### src/rtl/hc_sub_64_pipe.sv
// Two-stage pipelined 64-bit subtractor (a - b - bin) with a prefix carry tree cut after
// the 8-bit group level, elastic valid/ready handshake and compare flags.
module hc_sub_64_pipe #(
    parameter int unsigned WIDTH     = 64,
    parameter int unsigned CUT_LEVEL = 3
) (
    input  logic             clk,
    input  logic             rst_n,
    input  logic             in_valid,
    output logic             in_ready,
    input  logic [WIDTH-1:0] a,
    input  logic [WIDTH-1:0] b,
    input  logic             bin,
    input  logic             flush,
    output logic             out_valid,
    input  logic             out_ready,
    output logic [WIDTH-1:0] diff,
    output logic             bout,
    output logic             zero,
    output logic             neg,
    output logic             ovf
);

    localparam int unsigned LEVELS = $clog2(WIDTH);

    // Prefix levels [0, CUT_LEVEL): group generate/propagate over spans up to 2^CUT_LEVEL bits.
    function automatic logic [2*WIDTH-1:0] prefix_gp(input logic [WIDTH-1:0] g,
                                                     input logic [WIDTH-1:0] p);
        logic [WIDTH-1:0] gc, pc, gn, pn;
        gc = g;
        pc = p;
        for (int unsigned k = 0; k < CUT_LEVEL; k++) begin
            gn = gc;
            pn = pc;
            for (int unsigned i = 0; i < WIDTH; i++) begin
                if (i >= (32'd1 << k)) begin
                    gn[i] = gc[i] | (pc[i] & gc[i - (32'd1 << k)]);
                    pn[i] = pc[i] & pc[i - (32'd1 << k)];
                end
            end
            gc = gn;
            pc = pn;
        end
        return {pc, gc};
    endfunction

    // Remaining levels: only the 0-anchored generate (the carry out of each bit) is needed.
    function automatic logic [WIDTH-1:0] prefix_finish(input logic [WIDTH-1:0] g,
                                                       input logic [WIDTH-1:0] p);
        logic [WIDTH-1:0] gc, pc, gn, pn;
        gc = g;
        pc = p;
        for (int unsigned k = CUT_LEVEL; k < LEVELS; k++) begin
            gn = gc;
            pn = pc;
            for (int unsigned i = 0; i < WIDTH; i++) begin
                if (i >= (32'd1 << k)) begin
                    gn[i] = gc[i] | (pc[i] & gc[i - (32'd1 << k)]);
                    pn[i] = pc[i] & pc[i - (32'd1 << k)];
                end
            end
            gc = gn;
            pc = pn;
        end
        return gc;
    endfunction

    logic             s1_valid, s2_valid;
    logic             s1_advance, accept, s2_load;
    logic [WIDTH-1:0] s1_p, s1_g_grp, s1_p_grp;
    logic             s1_cin, s1_a_msb, s1_b_msb;

    assign s1_advance = !s2_valid || out_ready;
    assign in_ready   = !flush && (!s1_valid || s1_advance);
    assign accept     = in_valid && in_ready;
    assign s2_load    = s1_valid && s1_advance && !flush;
    assign out_valid  = s2_valid;

    // Stage 1 combinational: bit p/g of a + ~b with ~bin folded into bit 0's generate.
    logic [WIDTH-1:0]   p_bit, g_bit;
    logic               cin;
    logic [2*WIDTH-1:0] pg_grp;

    always_comb begin
        cin      = ~bin;
        p_bit    = a ^ ~b;
        g_bit    = a & ~b;
        g_bit[0] = g_bit[0] | (p_bit[0] & cin);
        pg_grp   = prefix_gp(g_bit, p_bit);
    end

    // Stage 2 combinational: complete the carries and form result and flags.
    logic [WIDTH-1:0] g_full, carry, diff_c;
    logic             bout_c, ovf_c;

    always_comb begin
        g_full = prefix_finish(s1_g_grp, s1_p_grp);
        carry  = {g_full[WIDTH-2:0], s1_cin};
        diff_c = s1_p ^ carry;
        bout_c = ~g_full[WIDTH-1];
        ovf_c  = (s1_a_msb != s1_b_msb) && (diff_c[WIDTH-1] != s1_a_msb);
    end

    // Valid bits: flush drops everything in flight, data registers untouched.
    always_ff @(posedge clk or negedge rst_n) begin
        if (!rst_n) begin
            s1_valid <= 1'b0;
            s2_valid <= 1'b0;
        end else if (flush) begin
            s1_valid <= 1'b0;
            s2_valid <= 1'b0;
        end else begin
            if (accept)
                s1_valid <= 1'b1;
            else if (s1_advance)
                s1_valid <= 1'b0;
            if (s1_advance)
                s2_valid <= s1_valid;
        end
    end

    always_ff @(posedge clk or negedge rst_n) begin
        if (!rst_n) begin
            s1_p     <= '0;
            s1_g_grp <= '0;
            s1_p_grp <= '0;
            s1_cin   <= 1'b0;
            s1_a_msb <= 1'b0;
            s1_b_msb <= 1'b0;
        end else if (accept) begin
            s1_p     <= p_bit;
            s1_g_grp <= pg_grp[WIDTH-1:0];
            s1_p_grp <= pg_grp[2*WIDTH-1:WIDTH];
            s1_cin   <= cin;
            s1_a_msb <= a[WIDTH-1];
            s1_b_msb <= b[WIDTH-1];
        end
    end

    always_ff @(posedge clk or negedge rst_n) begin
        if (!rst_n) begin
            diff <= '0;
            bout <= 1'b0;
            zero <= 1'b0;
            neg  <= 1'b0;
            ovf  <= 1'b0;
        end else if (s2_load) begin
            diff <= diff_c;
            bout <= bout_c;
            zero <= (diff_c == '0);
            neg  <= diff_c[WIDTH-1];
            ovf  <= ovf_c;
        end
    end

endmodule

### config.mk
export PLATFORM = ihp-sg13g2
export DESIGN_NAME = hc_sub_64_pipe
export DESIGN_NICKNAME = d
export VERILOG_FILES = /design/src/rtl/hc_sub_64_pipe.sv
export SDC_FILE = /design/constraint.sdc
export NUM_CORES = 1
export LEC_CHECK = 0
export BUFFER_PORTS_ARGS = -buffer_cell sg13g2_buf_1
export CAP_MARGIN = 20
export CORE_MARGIN = 35
export CORE_UTILIZATION = 35
export DETAILED_ROUTE_END_ITERATION = 8
export SLEW_MARGIN = 20
export SYNTH_ARGS = -nofsm -noshare
export SYNTH_HDL_FRONTEND = slang
export SYNTH_SLANG_ARGS = --single-unit
### constraint.sdc
create_clock -name clk -period 3.5 [get_ports clk]
set_input_delay 0.7 -clock clk [delete_from_list [all_inputs] [get_ports clk]]
set_output_delay 0.7 -clock clk [all_outputs]
set_load 0.1 [all_outputs]
==> impl_metrics.json, run 1 <==
{
  "outcome": "finished, final reports clean",
  "cts_resized": 0,
  "synth_top_area_cell": "dfrbpq_1",
  "avgViaCountPerCell": 6.44,
  "max_slew_margin_pct": 77.1,
  "insertion_delay_ns": 0.26,
  "skew_ns": 0.00791,
  "final_common_cell": "o21ai_1",
  "rr_startpoint": "s1_valid",
  "max-cap-violations": 0,
  "post-place-ws_ns": 0.743,
  "grt_pass1_vias": 13400,
  "num_rows": 72,
  "fin_nets": 2160,
  "place_area_um2": 28000,
  "fillers": 4765,
  "final_cell_mix": "o21ai_1, nand2_1, buf_1",
  "ctsHoldBuffers": 0,
  "num_io_pins": 204,
  "rsz0062_at_grt": "no",
  "hold_ws_ns": 0.282,
  "p_per_area_nw_per_um2": 330,
  "netlist_instances": 1817,
  "grt_overflow": 0,
  "drt_iter0_drc": 618,
  "ir_drop_mv": 4.97,
  "clkSinkCount": 256,
  "post-route-period-util_pct": 68.4,
  "clk_pin_slew_ns": 0.03,
  "critPathKind": "input port to register",
  "port-buffer-count": 203,
  "p_leak_nw": 3000,
  "cts-htree-levels": 3,
  "cp-end-kind": "register",
  "fmax_ghz": 0.418,
  "ys.warnings.count": 1,
  "root_buffer": "buf_16",
  "hpwl_um": 59100,
  "synth_top_area_share_pct": 46.4,
  "final-seq-area_um2": 12500,
  "coreArea_um2": 75500,
  "start_kind": "input port",
  "grt_pass1_wl_um": 101000,
  "ant_nets": 0,
  "die-area_um2": 121000,
  "fp.dieH_um": 348,
  "antenna_found_initial": 0,
  "ys_seq_elements": 256,
  "track_usage_pct": 7.27,
  "tap_cells": 0,
  "ys_seq_area_share_pct": 46.4,
  "critPathMaxFanout": 8,
  "required_ns": 3.63,
  "finalWeightedCongestion": 0.518,
  "clockBufferDepth": 3,
  "cts_tree": "built",
  "reg2reg_to": "zero",
  "reg2reg_slack_ns": 1.38,
  "setup_tns_ns": 0,
  "cts_buffers": 41,
  "drive_gt1_share_pct": 2.47,
  "synth_fp_nets": 1951,
  "antennaDiodeCount": 0,
  "vias": 13000,
  "fin_crit_ns": 2.39,
  "synthTopCellsByArea": "dfrbpq_1, o21ai_1, nand2_1",
  "initial_core_util_pct": 35.8,
  "cts_setup_buffers": 0,
  "wl_um": 69700,
  "firstDrtPassIters": 5,
  "ff2ff_path_depth": 8,
  "worstHoldStart": "diff[4]",
  "drv_fanout": 0,
  "min_path_cells": 2,
  "setup_viol": 0,
  "arrival_ns": 2.52,
  "slew_violations": 0,
  "drc": 0,
  "multi_input_area_um2": 13000,
  "netlist-cell-type-count": 33,
  "whs_endpoint": "diff[4]",
  "hold_violations": 0,
  "grt_max_degree": 9,
  "avgSynthCellArea_um2": 14.9,
  "die_w_um": 348,
  "setup_slack_ns": 1.11,
  "synthToLayoutAreaGrowth_pct": 10.6,
  "routedWlPerCell_um": 34.5,
  "holdCritPathClass": "register to register",
  "syn_area_um2": 27000,
  "tightest_slew_ns": 0.573,
  "postLayoutCellArea_um2": 29900
}
synth_stat cells, drive strengths merged:
library cell,number
a21o,49
a21oi,98
a221oi,14
a22oi,10
and2,7
and3,13
and4,1
buf,141
dfrbpq,256
inv,52
mux2,61
nand2,325
nand2b,56
nand3,15
nand3b,6
nand4,6
nor2,186
nor2b,65
nor3,12
nor4,13
o21ai,327
or2,10
or3,3
or4,3
xnor2,36
xor2,52
critical path, stage by stage:
cell and delay, ns:
buf_1 0.09, nor2b_1 0.09, nand2b_1 0.21, nor4_1 0.40, and3_1 0.23, nand3_1 0.20
nor4_2 0.32, nand4_1 0.17, o21ai_1 0.11
stage by stage:
stage          instances  power, mW  util [%]
6_report            2024       9.86      39.6
3_3_place_gp        1983       7.28      37.1
3_5_place_dp        1983       7.31      37.1
5_1_grt             2024       10.2      39.6
4_1_cts             2024       9.89      39.6
2_1_floorplan       1817       6.67         -
per-layer routing:
metal,routed length (um),global-route usage [%],share of wire [%]
Metal5,16,0,0.023
Metal4,2570,0.407,3.7
Metal3,32600,12.4,47
Metal2,34500,16.7,50
how the worst max path moves through the flow:
stage                         start           to  slack, ns
after floorplan           out_ready  s1_g_grp[2]       1.38
after global placement        flush         zero       0.81
final                         flush         zero       1.11
after detailed placement      flush         zero       0.74
after CTS                     flush         zero       1.06
after global routing          flush         zero       0.92
power breakdown:
part	switching [mW]	internal [mW]
Combinational	1.83	0.547
Sequential	0.242	4.65
Clock	0.886	1.71
registers in the layout (all words and copies together), names as in the netlist:
signal / flops
bout: 1
diff: 63
neg: 1
out_valid: 1
ovf: 1
s1_a_msb: 1
s1_b_msb: 1
s1_cin: 1
s1_g_grp: 64
s1_p: 63
s1_p_grp: 57
s1_valid: 1
zero: 1
cell families (layout without fill, tap and decap cells):
| family | count (synthesis) | in the layout | synth area share, % |
|---|---|---|---|
| simple gates | 721 | 721 | 21.3 |
| buf+inv | 193 | 400 | 5.58 |
| compound gates | 498 | 498 | 17.8 |
| xor+xnor | 88 | 88 | 4.73 |
| mux | 61 | 61 | 4.11 |
| flops | 256 | 256 | 46.4 |
final cells by class:
cell class / count / area share, %
Clock buffer: 41 / 6.23
Inverter: 52 / 0.948
Sequential cell: 256 / 42.0
Multi-Input combinational cell: 1368 / 43.4
Timing Repair Buffer: 307 / 7.47
No activity file was read; power rests on OpenSTA's default activity.
==> inputs of run 2 (changes only) <==
==> constraint.sdc (replaced) <==
create_clock -name clk -period 2.3 [get_ports clk]
set_input_delay 0.46 -clock clk [delete_from_list [all_inputs] [get_ports clk]]
set_output_delay 0.46 -clock clk [all_outputs]
set_load 0.1 [all_outputs]
==> impl_metrics.json, run 2 (synthesis results as in run 1) <==
{
  "outcome": "finished, final reports clean",
  "tightest_slew_ns": 0.523,
  "fin_crit_ns": 1.95,
  "cts_resized": 0,
  "skew_ns": 0.00661,
  "grt_util_metal4_pct": 0.110,
  "die-area_um2": 121000,
  "hold_ws_ns": 0.279,
  "cts-htree-levels": 3,
  "top_register": "s1_g_grp",
  "clkSinkCount": 256,
  "critPathMaxFanout": 4,
  "grtUsagemetal2_pct": 17.1,
  "grt_max_degree": 9,
  "initial_core_util_pct": 35.8,
  "p_per_area_nw_per_um2": 499,
  "cts_setup_buffers": 0,
  "fp.dieH_um": 348,
  "reg.largest.list": "s1_g_grp: 64 flops, diff: 63 flops, s1_p: 63 flops",
  "wl_um": 70100,
  "coreArea_um2": 75500,
  "postLayoutCellArea_um2": 30100,
  "drt_iter0_drc": 724,
  "setup_viol": 0,
  "final-seq-area_um2": 12500,
  "insertion_delay_ns": 0.26,
  "tap_cells": 0,
  "multi_input_area_um2": 13000,
  "final_common_cell": "o21ai_1",
  "ant_nets": 0,
  "min_path_cells": 2,
  "largest_reg_flops": 64,
  "max_slew_margin_pct": 79.1,
  "antenna_found_initial": 0,
  "fillers": 4741,
  "vias": 13200,
  "die_w_um": 348,
  "routedWlPerCell_um": 34.2,
  "grt_use_metal3_pct": 12.4,
  "setup_slack_ns": 0.354,
  "rr_startpoint": "s1_g_grp[5]",
  "num_rows": 72,
  "start_kind": "register",
  "worstPathCellList": "a21o_2, a221oi_1, a22oi_1, a21oi_1, xnor2_1, nor4_1, nand4_1, o21ai_1",
  "max_stage_delay_ns": 0.32,
  "p_leak_nw": 2990,
  "firstDrtPassIters": 4,
  "slew_violations": 0,
  "worstHoldStart": "diff[0]",
  "fmax_ghz": 0.514,
  "ir_drop_mv": 16.7,
  "hold_violations": 0,
  "track_usage_pct": 7.30,
  "drv_fanout": 0,
  "required_ns": 2.42,
  "drc": 0,
  "grt-busiest-layer": "Metal2",
  "port-buffer-count": 203,
  "rsz0062_at_grt": "no",
  "avgViaCountPerCell": 6.45,
  "holdCritPathClass": "register to register",
  "fin_nets": 2182,
  "grt_pass1_vias": 13600,
  "post-route-period-util_pct": 84.6,
  "setup_tns_ns": 0,
  "synthToLayoutAreaGrowth_pct": 11.6,
  "ff2ff_path_depth": 8,
  "antennaDiodeCount": 0,
  "hpwl_um": 59600,
  "critPathKind": "register to register",
  "max-cap-violations": 0,
  "grt_overflow": 0,
  "slowest_stage": "a221oi_1",
  "arrival_ns": 2.07,
  "clk_pin_slew_ns": 0.02,
  "cts_tree": "built",
  "drive_gt1_share_pct": 3.18,
  "finalWeightedCongestion": 0.518,
  "final_cell_mix": "o21ai_1, nand2_1, buf_1",
  "root_buffer": "buf_16",
  "cts_buffers": 41,
  "reg2reg_slack_ns": 0.35,
  "crit_family": "compound AO/OA/AOI/OAI gates",
  "reg2reg_to": "zero",
  "ctsHoldBuffers": 0,
  "whs_endpoint": "diff[0]",
  "num_io_pins": 204,
  "place_area_um2": 28300,
  "post-place-ws_ns": 0.0983,
  "crit_buf_inv": 0,
  "grt_pass1_wl_um": 101000,
  "cp-end-kind": "register",
  "clockBufferDepth": 3
}
## run 2: changes by cell type in the layout (fill, tap and decap cells not counted)
| cell | delta |
|---|---|
| buf_2 | +8 |
| buf_1 | +7 |
| buf_8 | +4 |
| buf_4 | +3 |
## run 2: where the power goes
part	internal (mW)	switching, mW
clock	2.60	1.35
combinational	0.852	2.79
sequential	7.07	0.376
total	10.5	4.51
## run 2: tightest hold or removal path: cells and delay by family, from the launching register on
family / cells / cell delay (ns)
AND/OR/NAND/NOR: 1 / 0.03
AO/OA/AOI/OAI: 1 / 0.04
flip-flops: 1 / 0.17
## run 2: cell type report
type	instances	share of cell area (%)
multi-input cells	1368	43.0
inverters	52	0.939
flip-flops and latches	256	41.6
clock buffers	41	6.17
repair buffers	329	8.27
## run 2: metrics by stage
| step | utilization (%) | power (mW) | instances |
|---|---|---|---|
| finish | 39.9 | 15.0 | 2046 |
| global placement | 37.4 | 11.1 | 2004 |
| detailed placement | 37.4 | 11.2 | 2005 |
| global route | 39.9 | 15.5 | 2046 |
| floorplan | - | 10.2 | 1817 |
| CTS | 39.9 | 15.1 | 2046 |
## run 2: how the worst max path moves through the flow
stage,start,end,slack [ns],cells past startpoint
final,s1_g_grp[5],zero,0.35,8
after global routing,s1_g_grp[2],zero,0.23,8
after CTS,s1_g_grp[2],zero,0.38,8
after detailed placement,flush,zero,0.1,9
after global placement,flush,zero,0.09,9
after floorplan,out_valid,s1_g_grp[2],0.39,9
## run 2: layer usage
layer	vias to the layer above	share of wire [%]	wire length [um]
Metal1	6727	-	-
Metal2	6205	50	35100
Metal3	266	47	32900
Metal4	2	3.0	2100
Metal5	-	0.0014	1
==> inputs of run 3 (changes only) <==
==> constraint.sdc (replaced) <==
create_clock -name clk -period 1.7 [get_ports clk]
set_input_delay 0.34 -clock clk [delete_from_list [all_inputs] [get_ports clk]]
set_output_delay 0.34 -clock clk [all_outputs]
set_load 0.1 [all_outputs]
==> impl_metrics.json, run 3 (synthesis results as in run 1) <==
{
  "outcome": "finished, violations left",
  "failed_checks": "negative setup slack",
  "grt_overflow": 0,
  "worstHoldStart": "in_valid",
  "post-place-ws_ns": -0.140,
  "die-area_um2": 121000,
  "largest_reg_flops": 64,
  "clkPwrFrac_pct": 25.8,
  "initial_core_util_pct": 35.8,
  "hold_violations": 0,
  "rsz0062_at_grt": "yes",
  "max-cap-violations": 0,
  "dp.cells": 2149,
  "fin_nets": 2338,
  "root_buffer": "buf_16",
  "antennaDiodeCount": 0,
  "clk_pin_slew_ns": 0.03,
  "arrival_ns": 1.83,
  "cts_tree": "built",
  "fmax_ghz": 0.586,
  "setup_viol": 1,
  "slew_violations": 0,
  "ir_drop_mv": 11.0,
  "grt_pass1_wl_um": 106000,
  "rr_startpoint": "s1_p_grp[8]",
  "synthToLayoutAreaGrowth_pct": 16.9,
  "hpwl_um": 61600,
  "grt_pass1_vias": 14300,
  "die_w_um": 348,
  "reg.largest.list": "s1_g_grp: 64 flops, diff: 63 flops, s1_p: 63 flops",
  "final_common_cell": "buf_1",
  "setup_slack_ns": -0.00768,
  "final_core_util_pct": 41.8,
  "ant_nets": 0,
  "layoutNonFillerInstCount": 2202,
  "num_rows": 72,
  "sw_frac_of_total_pct": 30.2,
  "avgViaCountPerCell": 6.27,
  "fin_crit_ns": 1.71,
  "grt_max_degree": 9,
  "final_cell_mix": "buf_1, o21ai_1, nand2_1",
  "required_ns": 1.82,
  "holdCritPathClass": "input port to register",
  "fp.dieH_um": 348,
  "critPathKind": "register to register",
  "p_leak_nw": 2900,
  "clkSinkCount": 256,
  "tightest_slew_ns": 0.472,
  "tap_cells": 0,
  "seqPwrFrac_pct": 48.4,
  "drc": 0,
  "critPathMaxFanout": 4,
  "port-buffer-count": 203,
  "max_slew_margin_pct": 81.2,
  "top_register": "s1_g_grp",
  "internal_power_mw": 14.5,
  "routedWlPerCell_um": 32.9,
  "antenna_found_initial": 0,
  "p_per_area_nw_per_um2": 657,
  "track_usage_pct": 7.58,
  "skew_ns": 0.00708,
  "wl_um": 72500,
  "drt_iter0_drc": 615,
  "start_kind": "register",
  "drive_gt1_share_pct": 5.90,
  "vias": 13800,
  "power.total_mw": 20.8,
  "cp-end-kind": "register",
  "post-route-period-util_pct": 100,
  "coreArea_um2": 75500,
  "cts_buffers": 41,
  "cts-htree-levels": 3,
  "firstDrtPassIters": 4,
  "finalWeightedCongestion": 0.505,
  "insertion_delay_ns": 0.26,
  "ctsHoldBuffers": 0,
  "drv_fanout": 0,
  "clockBufferDepth": 3,
  "num_io_pins": 204,
  "p_switching_mw": 6.28,
  "cp-startpoint": "s1_p_grp[8]",
  "combinationalPowerShare_pct": 25.8
}
run 3: cell types whose count changed in the layout (fill, tap and decap cells not counted), sizes merged:
cell and delta:
buf +156
run 3: power groups by stage:
| stage | logic [mW] | registers (mW) | clock network [mW] |
|---|---|---|---|
| finish | 5.36 | 10.0 | 5.36 |
| global route | 5.74 | 10.1 | 5.56 |
| CTS | 5.38 | 10.0 | 5.35 |
| detailed placement | 5.30 | 10.1 | 0 |
| global placement | 5.26 | 10.1 | 0 |
| floorplan | 1.78 | 12.0 | 0 |
run 3: worst max-delay path: stages (launching register included):
cell	delay [ns]
dfrbpq_1	0.17
a21o_1	0.13
a221oi_1	0.35
a22oi_1	0.17
buf_4	0.11
a21oi_2	0.08
xor2_1	0.13
and4_1	0.18
nand4_1	0.13
o21ai_1	0.11
run 3: metal layers:
| metal | track usage [%] | up-vias | routed length (um) |
|---|---|---|---|
| Metal5 | 0.0224 | - | 91 |
| Metal1 | - | 7041 | - |
| Metal4 | 0.171 | 6 | 2040 |
| Metal3 | 12.9 | 273 | 33800 |
| Metal2 | 17.7 | 6492 | 36500 |
run 3: repair_timing:
item                                    in CTS  in global routing
endpoints found under the setup margin       1                  3
setup buffers                               13                  6
pin swaps                                   11                 21
gates resized for setup                      7                 11
run 3: path summary, 6_finish.rpt:
check	endpoint	slack, ns	cells past startpoint
worst min-delay path	s1_valid	0.28	3
worst min register to register	bout	0.28	2
worst max register to register	zero	-0.008	9
worst max-delay path	zero	-0.008	9
min in group asynchronous	diff[60]	0.54	2
max in group asynchronous	s1_g_grp[3]	0.67	4
run 3: area by class of cell:
| class | count | area, um2 |
|---|---|---|
| fillers | 4727 | 43900 |
| multi-input cells | 1368 | 13000 |
| flip-flops and latches | 256 | 12500 |
| repair buffers | 485 | 3840 |
| clock buffers | 41 | 1860 |
| inverters | 52 | 283 |
run 3: per-stage QoR:
step           area, um2  hold slack (ns)  TNS (ns)
4_1_cts            31500            0.235  -0.00402
5_1_grt            31600            0.241   -0.0969
6_report           31600            0.276  -0.00768
3_3_place_gp       29500            0.270   -0.0827
2_1_floorplan      27100            0.262   -0.0314
3_5_place_dp       29500            0.275    -0.140
